`src/rtl/r2fft_pkg.sv`:
```
// Shared types for the radix-2 FFT core control path: core status encoding
// and the frame sequencer state set.
package r2fft_pkg;

  typedef enum logic [2:0] {
    IDLE          = 3'd0,
    INPUT_STREAM  = 3'd1,
    FULL_BUFFER   = 3'd2,
    RUN_FFT       = 3'd3,
    DONE          = 3'd4
  } status_t;

  typedef enum logic [2:0] {
    S_IDLE,
    S_WAIT_FFT,
    S_READ,
    S_DRAIN,
    S_FIN,
    S_WAIT_CLEAR
  } seq_state_t;

endpackage

```
`src/rtl/r2fft_stream_fifo2.sv`:
```
// Two-entry first-word-fall-through register FIFO; entry 0 is always the head.
module r2fft_stream_fifo2 #(
  parameter int unsigned W = 8
) (
  input  logic         clk,
  input  logic         rst,
  input  logic         push,
  input  logic [W-1:0] din,
  input  logic         pop,
  output logic [W-1:0] dout,
  output logic [1:0]   count
);

  logic [W-1:0] head;
  logic [W-1:0] tail;
  logic         pop_ok;
  logic         push_ok;

  assign pop_ok  = pop && (count != 2'd0);
  assign push_ok = push && ((count != 2'd2) || pop_ok);
  assign dout    = head;

  always_ff @(posedge clk) begin
    if (rst) begin
      head  <= '0;
      tail  <= '0;
      count <= '0;
    end else begin
      unique case ({push_ok, pop_ok})
        2'b10: begin
          if (count == 2'd0) head <= din;
          else               tail <= din;
          count <= count + 2'd1;
        end
        2'b01: begin
          head  <= tail;
          count <= count - 2'd1;
        end
        2'b11: begin
          // Occupancy unchanged: a lone head is replaced, a full pair shifts.
          if (count == 2'd1) begin
            head <= din;
          end else begin
            head <= tail;
            tail <= din;
          end
        end
        default: ;
      endcase
    end
  end

endmodule

```
`src/rtl/r2fft_frame_sequencer.sv`:
```
// Frame sequencer for the radix-2 FFT core: sequences run/fin/autorun and
// unloads each finished frame from the DMA read bus as a valid/ready stream.
module r2fft_frame_sequencer
  import r2fft_pkg::*;
#(
  parameter  int unsigned FFT_LENGTH = 1024,
  parameter  int unsigned FFT_DW     = 16,
  localparam int unsigned FFT_N      = $clog2(FFT_LENGTH)
) (
  input  logic              clk,
  input  logic              rst,
  input  logic              enable,
  input  logic              autorun_cfg,
  input  logic              start,
  input  logic [2:0]        fft_status,
  input  logic [7:0]        fft_bfpexp,
  output logic              fft_autorun,
  output logic              fft_run,
  output logic              fft_fin,
  output logic              dmaact,
  output logic [FFT_N-1:0]  dmaa,
  input  logic [FFT_DW-1:0] dmadr_real,
  input  logic [FFT_DW-1:0] dmadr_imag,
  output logic              ostream_valid,
  input  logic              ostream_ready,
  output logic [FFT_DW-1:0] ostream_real,
  output logic [FFT_DW-1:0] ostream_imag,
  output logic [FFT_N-1:0]  ostream_index,
  output logic              ostream_last,
  output logic [7:0]        ostream_bfpexp,
  output logic              busy,
  output logic [15:0]       frame_count
);

  localparam int unsigned FW = 2*FFT_DW + FFT_N + 1;
  localparam logic [FFT_N-1:0] LAST_BIN = '1;

  seq_state_t       state, state_nxt;
  logic             start_pend;
  logic             run_done;
  logic             rd_pend;
  logic [FFT_N-1:0] rd_addr;
  logic [1:0]       fifo_count;
  logic [FW-1:0]    fifo_din;
  logic [FW-1:0]    fifo_dout;
  logic             pop;
  logic [2:0]       occupancy;

  assign ostream_valid = (fifo_count != 2'd0);
  assign pop           = ostream_valid && ostream_ready;
  assign occupancy     = {1'b0, fifo_count} + {2'b00, rd_pend};
  assign fifo_din      = {(rd_addr == LAST_BIN), rd_addr, dmadr_imag, dmadr_real};
  assign {ostream_last, ostream_index, ostream_imag, ostream_real} = fifo_dout;

  always_ff @(posedge clk) begin
    if (rst) state <= S_IDLE;
    else     state <= state_nxt;
  end

  always_comb begin
    state_nxt = state;
    unique case (state)
      S_IDLE:       if (enable) state_nxt = S_WAIT_FFT;
      S_WAIT_FFT:   if (fft_status == DONE) state_nxt = S_READ;
      S_READ:       if (dmaact && (dmaa == LAST_BIN)) state_nxt = S_DRAIN;
      S_DRAIN:      if (!rd_pend && (fifo_count == 2'd0)) state_nxt = S_FIN;
      S_FIN:        state_nxt = S_WAIT_CLEAR;
      S_WAIT_CLEAR: if (fft_status != DONE) state_nxt = enable ? S_WAIT_FFT : S_IDLE;
      default:      state_nxt = S_IDLE;
    endcase
  end

  // Credit counts the slot freed by a same-cycle pop so ready=1 sustains one
  // read per cycle while entries plus in-flight never exceed two.
  always_comb begin
    dmaact  = 1'b0;
    fft_run = 1'b0;
    fft_fin = 1'b0;
    busy    = (state != S_IDLE);
    unique case (state)
      S_WAIT_FFT: fft_run = (fft_status == FULL_BUFFER) && start_pend && !fft_autorun && !run_done;
      S_READ:     dmaact  = (occupancy < (3'd2 + {2'b00, pop}));
      S_FIN:      fft_fin = 1'b1;
      default: ;
    endcase
  end

  always_ff @(posedge clk) begin
    if (rst) begin
      fft_autorun    <= 1'b0;
      start_pend     <= 1'b0;
      run_done       <= 1'b0;
      rd_pend        <= 1'b0;
      rd_addr        <= '0;
      dmaa           <= '0;
      ostream_bfpexp <= '0;
      frame_count    <= '0;
    end else begin
      if ((state == S_IDLE) || (state == S_WAIT_CLEAR)) fft_autorun <= autorun_cfg;

      if (start)        start_pend <= 1'b1;
      else if (fft_run) start_pend <= 1'b0;

      if (fft_status != FULL_BUFFER) run_done <= 1'b0;
      else if (fft_run)              run_done <= 1'b1;

      rd_pend <= dmaact;
      if (dmaact) rd_addr <= dmaa;

      if ((state == S_WAIT_FFT) && (fft_status == DONE)) begin
        ostream_bfpexp <= fft_bfpexp;
        dmaa           <= '0;
      end else if (dmaact) begin
        dmaa <= dmaa + 1'b1;
      end

      if (fft_fin) frame_count <= frame_count + 16'd1;
    end
  end

  r2fft_stream_fifo2 #(
    .W(FW)
  ) u_fifo (
    .clk   (clk),
    .rst   (rst),
    .push  (rd_pend),
    .din   (fifo_din),
    .pop   (pop),
    .dout  (fifo_dout),
    .count (fifo_count)
  );

endmodule

```
`config.mk`:
```
export PLATFORM = asap7
export DESIGN_NAME = r2fft_frame_sequencer
export DESIGN_NICKNAME = d
export VERILOG_FILES = /design/src/rtl/r2fft_pkg.sv /design/src/rtl/r2fft_stream_fifo2.sv /design/src/rtl/r2fft_frame_sequencer.sv
export SDC_FILE = /design/constraint.sdc
export NUM_CORES = 1
export LEC_CHECK = 0
export ABC_AREA = 1
export BUFFER_PORTS_ARGS = -buffer_cell BUFx4_ASAP7_75t_R
export CAP_MARGIN = 5
export CORE_ASPECT_RATIO = 0.6
export CORE_MARGIN = 3
export CORE_UTILIZATION = 60
export CORNER = TC
export CTS_CLUSTER_DIAMETER = 30
export DETAILED_ROUTE_END_ITERATION = 10
export GPL_TIMING_DRIVEN = 0
export HOLD_SLACK_MARGIN = 5.0
export PLACE_DENSITY = 0.86
export SLEW_MARGIN = 10
export SYNTH_ARGS = -nofsm -noshare
export SYNTH_HDL_FRONTEND = slang
export SYNTH_SLANG_ARGS = --single-unit
```
`constraint.sdc`:
```
# times in ps, capacitances in fF
create_clock -name clk -period 420 [get_ports clk]
set_input_delay 42 -clock clk [delete_from_list [all_inputs] [get_ports clk]]
set_output_delay 42 -clock clk [all_outputs]
set_load 2 [all_outputs]
```
==> flow_summary_export.csv, run 1 <==
group,metric,value,unit
cts,post_cts_resized,0,
floorplan,initial_core_util,0.629,
timing,final.setup.worst_slack,22.2,ps
floorplan,die_y,15.9,um
synth,postSynthRegisterBits,139,
place,buffer_ports.inserted,130,
timing,final.min_clock_period,398,ps
timing,final.period_utilization,0.947,
synth,syn_area,97.2,um^2
timing,timing.clock.skew,6.45,ps
synth,ys_seq_area_frac,0.417,
timing,grt_setup_unrepaired,"no",
cts,clk_transition_reported_paths,15,ps
synth,postSynthCellCount,759,
cts,number_of_cts_inserted_buffers,17,
pwr,powerDensity,11800,mW/mm^2
critical_path,worst_ep_arrival_time,356,ps
critical_path,critPathMaxFanout,10,
floorplan,ioPinCount,132,
synth,syn_nets,808,
route,avgRoutedWirePerCell,2.19,um
global_routing,grt_first_pass_wirelength,3.54,mm
timing,timing.final.hold_violations,0,
cells_and_area,areaGrowthSynthToFinish,27.1,%
synth,yosysWarnings,1,
synth,yosys-top-cells-area,"DFFHQNx1_ASAP7_75t_R, OA21x2_ASAP7_75t_R, AOI21x1_ASAP7_75t_R, NAND2x1_ASAP7_75t_R, AO21x1_ASAP7_75t_R",
floorplan,placeableCoreArea,155,um^2
cells_and_area,reg_area,40.5,um^2
cts,clockBufferDepth,2,
timing,max_freq,2.51,GHz
critical_path,required,378,ps
synth,synthFlopType,"DFFHQNx1_ASAP7_75t_R",
floorplan,core.rowCount,35,
cts,root_buffer,"BUFx4_ASAP7_75t_R",
route,antenna_violating_nets_post_route,0,
cts,ctsHtreeMaxLevel,4,
critical_path,worstSetupStartpointType,"flip-flop",
place,place_congestion,0.558,
synth,post-synth-top-count-cell,"DFFHQNx1_ASAP7_75t_R",
cts,tritoncts,"built",
cells_and_area,finish.cell_count_without_fillers,1067,
cells_and_area,final_layout_size_suffix_gt1_frac,0.433,
route,detail_route.drc_violations,0,
pwr,p_leak,126,nW
floorplan,chipWidth,22.4,um
cells_and_area,num-fill-cells,717,
floorplan,design.die.area,356,um^2
timing,final_max_slew_viol_count,0,
route,dr.first_iter.drc_count,142,
synth,yosys.area.top_type_share,0.417,
synth,postSynthAreaPerCell,0.128,um^2
global_routing,grt_max_degree,17,
route,detail_route.first_pass.iterations,3,
cells_and_area,final_net_count,1034,
outcome,run_status,"complete, no violations",
synth,synth-async-reset-ratio,0,
critical_path,worst_setup_path_end_kind,"primary output",
global_routing,first_global_vias,6822,
cells_and_area,antennaDiodeCount,0,
timing,worst_slew_pin_slew,72.6,ps
timing,fin_tns_setup,0,ps
worst_hold_path,worstHoldPathType,"in -> reg",
critical_path,critical_path_start_end_classification,"reg -> out",
cells_and_area,area_of_the_multi_input_gates,47.1,um^2
global_routing,grt_util_all_layers,0.0766,
cts,clkLatencyLatePin,85,ps
pwr,power.ir.vdd_worst,6290,uV
global_routing,total_global_routing_overflow,0,
synth,yosys.cell_types.count,33,
job,drv.max_cap_violation_count,0,
timing,setup_violations,0,
cts,clock_sink_count,139,
timing,holdWs,9.18,ps
synth,post-synth-top-area-cell,"DFFHQNx1_ASAP7_75t_R",
place,placed_cells,959,
route,wl,2.34,mm
place,dp_worst_setup_slack,113,ps
synth,synth.top_cells.by_count,"DFFHQNx1_ASAP7_75t_R, OA21x2_ASAP7_75t_R, INVx1_ASAP7_75t_R",
place,detailed_place_hpwl,1.78,mm
route,route.vias.total,7443,
route,route.detailed.vias_per_inst,6.98,
timing,timing.max_slew.rel_slack,0.773,
-- path summary, 6_finish.rpt --
check / startpoint / to / slack, ps / cells after the start
min: dmadr_real[0] / u_fifo.tail[0] / 9 / 3
max: state[1] / dmaact / 22 / 7
min reg2reg: u_fifo.tail[37] / u_fifo.tail[37] / 52 / 1
max reg2reg: state[2] / ostream_bfpexp[2] / 130 / 6
-- kinds of logic (layout without fill, tap and decap cells) --
family	after synthesis	after routing	synth area share
AND/OR/NAND/NOR	162	162	0.164
buffers and inverters	161	399	0.0987
flip-flops	139	139	0.417
XOR/XNOR	1	1	0.00165
AO/OA/AOI/OAI	296	296	0.318
-- worst max-delay path: stages (launching register included) --
cell and delay, ps:
DFFHQNx1_ASAP7_75t_R 75, INVx2_ASAP7_75t_R 28, NAND3x1_ASAP7_75t_R 25, NOR2x1_ASAP7_75t_R 17, NAND2x1_ASAP7_75t_R 25, INVx1_ASAP7_75t_R 32
BUFx3_ASAP7_75t_R 36, BUFx4_ASAP7_75t_R 31
-- cell type report --
type / instances / share of cell area
buffer: 45 / 0.0355
sequential: 139 / 0.328
clock buffer: 21 / 0.0340
timing repair buffer: 207 / 0.153
tap: 70 / 0.0165
inverter: 116 / 0.0421
clock inverter: 10 / 0.00956
multi-input combinational: 459 / 0.381
-- layout by cell type, fill, tap and decap left out --
cell                        n
DFFHQNx1_ASAP7_75t_R      139
BUFx4_ASAP7_75t_R         133
OA21x2_ASAP7_75t_R        116
INVx1_ASAP7_75t_R         111
BUFx2_ASAP7_75t_R          97
AOI21x1_ASAP7_75t_R        96
NAND2x1_ASAP7_75t_R        75
AO21x1_ASAP7_75t_R         71
NOR2x1_ASAP7_75t_R         28
BUFx10_ASAP7_75t_R         17
AND3x1_ASAP7_75t_R         16
BUFx3_ASAP7_75t_R          11
NOR3x1_ASAP7_75t_R          8
BUFx4f_ASAP7_75t_R          7
OAI21x1_ASAP7_75t_R         7
BUFx6f_ASAP7_75t_R          6
AND2x2_ASAP7_75t_R          6
NAND3x1_ASAP7_75t_R         5
NAND2x2_ASAP7_75t_R         5
NOR2x2_ASAP7_75t_R          5
INVx5_ASAP7_75t_R           5
AND4x1_ASAP7_75t_R          4
OA211x2_ASAP7_75t_R         4
OR3x1_ASAP7_75t_R           4
INVx3_ASAP7_75t_R           4
INVx2_ASAP7_75t_R           3
AND2x4_ASAP7_75t_R          3
INVx6_ASAP7_75t_R           2
AO31x2_ASAP7_75t_R          1
AND3x2_ASAP7_75t_R          1
BUFx12f_ASAP7_75t_R         1
OR2x4_ASAP7_75t_R           1
OR2x2_ASAP7_75t_R           1
AOI211x1_ASAP7_75t_R        1
XOR2x2_ASAP7_75t_R          1
CKINVDCx5p33_ASAP7_75t_R    1
BUFx24_ASAP7_75t_R          1
-- state kept, by name (all words and copies together) (netlist names) --
register        cells
dmaa               10
run_done            1
frame_count        16
u_fifo.tail        43
u_fifo.dout        43
rd_addr            10
rd_pend             1
ostream_bfpexp      8
state               3
start_pend          1
u_fifo.count        2
fft_autorun         1
-- per-stage QoR --
| step | util | area [um^2] | power, mW |
|---|---|---|---|
| after global routing | 0.799 | 124 | 1.50 |
| after global placement | 0.728 | 113 | 1.06 |
| after CTS | 0.785 | 121 | 1.46 |
| after floorplan | - | 97.2 | 0.929 |
| after detailed placement | 0.728 | 113 | 1.07 |
| final | 0.799 | 124 | 1.46 |
-- per-layer routing --
| metal | wire length, um | vias to the layer above | global-route usage |
|---|---|---|---|
| M4 | 306 | 112 | 0.0394 |
| M1 | - | 2922 | - |
| M5 | 127 | 2 | 0.0270 |
| M2 | 847 | 3924 | 0.166 |
| M3 | 1060 | 483 | 0.142 |
| M6 | 0 | 0 | 0 |
| M7 | 0 | - | 0 |
-- power by group --
| part | internal [mW] | switching (mW) |
|---|---|---|
| clock network | 0.220 | 0.169 |
| registers | 0.511 | 0.0374 |
| logic | 0.255 | 0.264 |
-- timing repair --
action,CTS,global route
setup buffers,0,0
hold endpoints to repair,74,55
hold buffers,47,30
No activity file was read; power rests on OpenSTA's default activity.
==> run 2: changes to the inputs <==
==> constraint.sdc (replaced) <==
# times in ps, capacitances in fF
create_clock -name clk -period 420 [get_ports clk]
set_input_delay 84 -clock clk [delete_from_list [all_inputs] [get_ports clk]]
set_output_delay 84 -clock clk [all_outputs]
set_load 1 [all_outputs]
==> run 2 against run 1 <==
Combinational power fell by 5.4%. Sequential cell count is the same. First-iteration DRC count decreased by 2.8%. Sequential power about the same. Design area is 4.4% lower. Core utilization shrank 3.5 points. Clock power barely moved. Wire length decreased by 5.0%. Hold slack improved by 21 ps. Setup slack got worse by 4.7 ps. Register-to-register slack barely moved. Global-route usage decreased by 0.16 points.
==> flow_summary_export.csv, run 2 (same netlist as run 1, synthesis figures left out) <==
group,metric,value,unit
outcome,run_status,"complete, no violations",
cts,clkLatencyLatePin,85,ps
timing,final.setup.worst_slack,17.5,ps
timing,max_freq,2.48,GHz
critical_path,number_of_cell_instances_on_the_worst_register_to_register_path,10,
critical_path,worst_ep_arrival_time,319,ps
timing,worst_slew_pin_slew,74.9,ps
floorplan,placeableCoreArea,155,um^2
worst_hold_path,worstHoldPathType,"in -> reg",
critical_path,critical_path_start_end_classification,"reg -> out",
timing,grt_setup_unrepaired,"no",
route,antenna_violating_nets_post_route,0,
floorplan,chipWidth,22.4,um
global_routing,grt_util_all_layers,0.0750,
critical_path,path_cells,"BUFx6f > NOR3x1 > NOR2x1 > NAND2x2 > INVx2 > BUFx3 > BUFx4",
route,route.vias.total,7020,
pwr,power.ir.vdd_worst,6070,uV
critical_path,r2r-end,"frame_count[15]",
pwr,p_leak,121,nW
floorplan,design.die.area,356,um^2
cells_and_area,final_net_count,958,
cts,clockBufferDepth,2,
global_routing,grt_max_degree,17,
worst_hold_path,min_delay_worst_endpoint,"u_fifo.tail[11]",
cts,ctsHtreeMaxLevel,4,
cts,tritoncts,"built",
cells_and_area,final_layout_size_suffix_gt1_frac,0.391,
route,detail_route.first_pass.iterations,4,
pwr,powerDensity,12100,mW/mm^2
critical_path,critPathTopFamily,"buffers and inverters",
worst_hold_path,worstHoldStart,"dmadr_real[11]",
critical_path,crit-reg2reg-launch,"state[1]",
timing,timing.max_slew.rel_slack,0.766,
critical_path,reg2reg_setup_slack,131,ps
place,buffer_ports.inserted,130,
route,avgRoutedWirePerCell,2.24,um
place,detailed_place_hpwl,1.78,mm
cts,cts_hold_buf,0,
cts,clk_transition_reported_paths,16,ps
cts,root_buffer,"BUFx4_ASAP7_75t_R",
route,dr.first_iter.drc_count,138,
cells_and_area,antennaDiodeCount,0,
critical_path,worst_setup_path_end_kind,"primary output",
worst_hold_path,min_path_cells,2,
timing,setup_violations,0,
global_routing,first_global_vias,6552,
floorplan,core.rowCount,35,
floorplan,initial_core_util,0.629,
critical_path,critPathMaxFanout,10,
floorplan,ioPinCount,132,
critical_path,worst_path_max_delay_cell,"DFFHQNx1_ASAP7_75t_R",
cts,number_of_cts_inserted_buffers,17,
timing,final_max_slew_viol_count,0,
cts,clock_sink_count,139,
cells_and_area,layout.cells.most_common_list,"DFFHQNx1_ASAP7_75t_R, BUFx4_ASAP7_75t_R, OA21x2_ASAP7_75t_R",
cells_and_area,mostFrequentLayoutCell,"DFFHQNx1_ASAP7_75t_R",
timing,final.min_clock_period,403,ps
critical_path,worstSetupStartpointType,"flip-flop",
critical_path,critical_path_buf_inv_count,4,
timing,timing.clock.skew,6.56,ps
global_routing,grt_first_pass_wirelength,3.45,mm
route,wl,2.22,mm
route,route.detailed.vias_per_inst,7.08,
timing,timing.final.hold_violations,0,
timing,fin_tns_setup,0,ps
route,wl_m4,283,um
route,routedLengthm2,849,um
cells_and_area,areaGrowthSynthToFinish,21.5,%
critical_path,slowest_delay,53,ps
cells_and_area,final_core_utilization,0.764,
place,dp_worst_setup_slack,54.0,ps
route,route.m3.wl,954,um
route,detail_route.drc_violations,0,
timing,final.period_utilization,0.958,
job,drv.max_cap_violation_count,0,
global_routing,total_global_routing_overflow,0,
place,place_congestion,0.558,
floorplan,die_y,15.9,um
critical_path,required,336,ps
==> run 2: what timing repair did <==
action / 4_1_cts / 5_1_grt
gates resized for setup: 2 / 2
setup endpoints to repair: 1 / 2
setup buffers: 0 / 1
pin swaps: 0 / 0
==> run 2: final cells by class <==
class	count	area (um^2)
plain buffers	45	4.39
clock buffers	21	4.20
clock inverters	10	1.18
fillers	764	36.5
inverters	116	5.22
multi-input cells	459	47.1
flip-flops and latches	139	40.6
well taps	70	2.04
repair buffers	131	13.4
==> run 2: layer usage <==
metal / vias up / track usage / part of all wire
M6: 0 / 0 / 0
M7: - / 0 / 0
M5: 0 / 0.0293 / 0.060
M4: 107 / 0.0402 / 0.13
M2: 3717 / 0.165 / 0.38
M1: 2770 / - / -
M3: 426 / 0.134 / 0.43
==> run 2: per-stage QoR <==
step           std cells  instance area [um^2]  power [mW]  hold slack (ps)
2_1_floorplan        759                  97.2       0.911             51.1
3_3_place_gp         959                   113        1.04             52.1
3_5_place_dp         959                   113        1.05             52.6
4_1_cts              990                   118        1.43             27.4
5_1_grt              991                   118        1.47             23.3
6_report             991                   118        1.43             29.8
==> run 2: how the worst max path moves through the flow <==
stage                     endpoint  slack, ps  cells after the start             from
after detailed placement    dmaact         54                      7    ostream_ready
after floorplan             dmaact        128                      6         state[1]
after global placement      dmaact         57                      7    ostream_ready
final                       dmaact         17                      7  u_fifo.count[0]
after global routing        dmaact          2                      7  u_fifo.count[0]
after CTS                   dmaact        0.8                      7         state[1]
==> run 2: where the power goes <==
group          internal (mW)  switching (mW)  total, mW  leakage [nW]
clock                  0.220           0.170      0.390          7.45
combinational          0.246           0.243      0.490          82.4
sequential             0.511          0.0360      0.547          30.8
total                  0.977           0.449       1.43           121
==> run 3: changes to the inputs <==
CTS_BUF_LIST = BUFx4_ASAP7_75t_R   (was default)
==> run 3 against run 2 <==
Sequential share of layout area rose by 0.63 points. Critical endpoint is now fft_run. Register-to-register slack got worse by 2 ps. Count of clock-buffer cells in the layout fell by 3. Setup slack improved by 1.3 ps. Combinational power barely moved. Largest power group unchanged. Die area did not move. Final cell count did not move.
==> flow_summary_export.csv, run 3 (same netlist as run 1, synthesis figures left out) <==
group,metric,value,unit
cts,clockBufferDepth,2,
cts,root_buffer,"BUFx4_ASAP7_75t_R",
timing,timing.clock.skew,6.14,ps
route,routedLengthm2,846,um
global_routing,total_global_routing_overflow,0,
timing,timing.max_slew.rel_slack,0.770,
floorplan,ioPinCount,132,
cells_and_area,final_layout_size_suffix_gt1_frac,0.390,
floorplan,initial_core_util,0.629,
cts,clk_transition_reported_paths,24,ps
worst_hold_path,worstHoldPathType,"in -> reg",
route,avgRoutedWirePerCell,2.22,um
critical_path,worst_ep_arrival_time,317,ps
critical_path,critical_path_start_end_classification,"reg -> out",
timing,worst_slew_pin_slew,73.5,ps
timing,fin_tns_setup,0,ps
cells_and_area,antennaDiodeCount,0,
pwr,p_total,1.28,mW
place,place_congestion,0.558,
cts,clock_sink_count,139,
cells_and_area,final_net_count,958,
critical_path,worst_setup_path_end_kind,"primary output",
timing,max_freq,2.49,GHz
route,route.vias.total,7034,
floorplan,placeableCoreArea,155,um^2
cells_and_area,final_core_utilization,0.750,
global_routing,first_global_vias,6534,
critical_path,worstSetupStartpointType,"flip-flop",
place,buffer_ports.inserted,130,
critical_path,critPathTopFamily,"simple AND/OR/NAND/NOR gates",
floorplan,die_y,15.9,um
cells_and_area,areaGrowthSynthToFinish,19.2,%
job,drv.max_cap_violation_count,0,
pwr,p_leak,117,nW
critical_path,path_cells,"INVx1 > NOR3x1 > AND4x1 > AND2x2 > BUFx4",
route,dr.first_iter.drc_count,118,
timing,setup_violations,0,
critical_path,slowest_delay,80,ps
timing,final.min_clock_period,401,ps
cts,tritoncts,"built",
global_routing,grt_first_pass_wirelength,3.42,mm
route,route.detailed.vias_per_inst,7.10,
cts,ctsHtreeMaxLevel,4,
pwr,powerDensity,11100,mW/mm^2
global_routing,grt_util_all_layers,0.0743,
cells_and_area,mostFrequentLayoutCell,"BUFx4_ASAP7_75t_R",
outcome,run_status,"complete, no violations",
critical_path,critPathMaxFanout,5,
timing,timing.final.hold_violations,0,
pwr,power.ir.vdd_worst,5720,uV
cells_and_area,num-fill-cells,783,
cts,cts_hold_buf,0,
route,wl,2.20,mm
cts,clkLatencyLatePin,76,ps
route,antenna_violating_nets_post_route,0,
critical_path,worst_path_max_delay_cell,"DFFHQNx1_ASAP7_75t_R",
timing,grt_setup_unrepaired,"no",
critical_path,required,336,ps
global_routing,grt_max_degree,17,
route,detail_route.drc_violations,0,
route,route.m3.wl,941,um
cells_and_area,reg_area,40.5,um^2
timing,final.period_utilization,0.955,
timing,final_max_slew_viol_count,0,
floorplan,core.rowCount,35,
floorplan,chipWidth,22.4,um
route,detail_route.first_pass.iterations,4,
place,detailed_place_hpwl,1.78,mm
critical_path,critical_path_buf_inv_count,2,
cells_and_area,layout.cells.most_common_list,"BUFx4_ASAP7_75t_R, DFFHQNx1_ASAP7_75t_R, OA21x2_ASAP7_75t_R",
route,wl_m4,279,um
cts,number_of_cts_inserted_buffers,17,
floorplan,design.die.area,356,um^2
cells_and_area,area_of_the_multi_input_gates,47.1,um^2
## run 3: through the flow
stage | hold WS [ps] | cell area [um^2] | cells | setup slack, ps
2_1_floorplan | 51.1 | 97.2 | 759 | 128
3_3_place_gp | 52.1 | 113 | 959 | 57.2
3_5_place_dp | 52.6 | 113 | 959 | 54.0
4_1_cts | 33.0 | 116 | 990 | 6.25
5_1_grt | 29.5 | 116 | 991 | 3.09
6_report | 35.3 | 116 | 991 | 18.7
## run 3: report_power, final
group | total [mW] | switching [mW] | internal (mW)
combinational | 0.489 | 0.243 | 0.246
clock | 0.250 | 0.157 | 0.0926
sequential | 0.542 | 0.0360 | 0.506
## run 3: worst paths after layout
check | startpoint | slack [ps] | end | cells past startpoint
worst max-delay path | state[2] | 19 | fft_run | 5
worst max register to register | state[1] | 130 | frame_count[15] | 10
worst min-delay path | start | 35 | start_pend | 3
worst min register to register | u_fifo.tail[37] | 52 | u_fifo.tail[37] | 1
## run 3: what timing repair did
action / 4_1_cts / 5_1_grt
setup endpoints to repair: 1 / 1
pin swaps: 0 / 0
gates resized for setup: 2 / 1
setup buffers: 0 / 1
## run 3: layout make-up
type                            instances  share of cell area
Clock buffer                           18              0.0158
Sequential cell                       139               0.350
Buffer                                 45              0.0379
Timing Repair Buffer                  131               0.115
Multi-Input combinational cell        459               0.407
Inverter                              116              0.0450
Tap cell                               70              0.0176
Clock inverter                         13              0.0119
## run 3: per-layer routing
layer	global-route usage	vias to the layer above	part of all wire
M1	-	2770	-
M2	0.164	3719	0.38
M3	0.132	436	0.43
M4	0.0400	109	0.13
M5	0.0285	0	0.060
M6	0	0	0
M7	0	-	0
## run 3: tightest hold or removal path, stage by stage
cell and delay [ps]:
BUFx4_ASAP7_75t_R 22, INVx1_ASAP7_75t_R 9, AOI21x1_ASAP7_75t_R 10
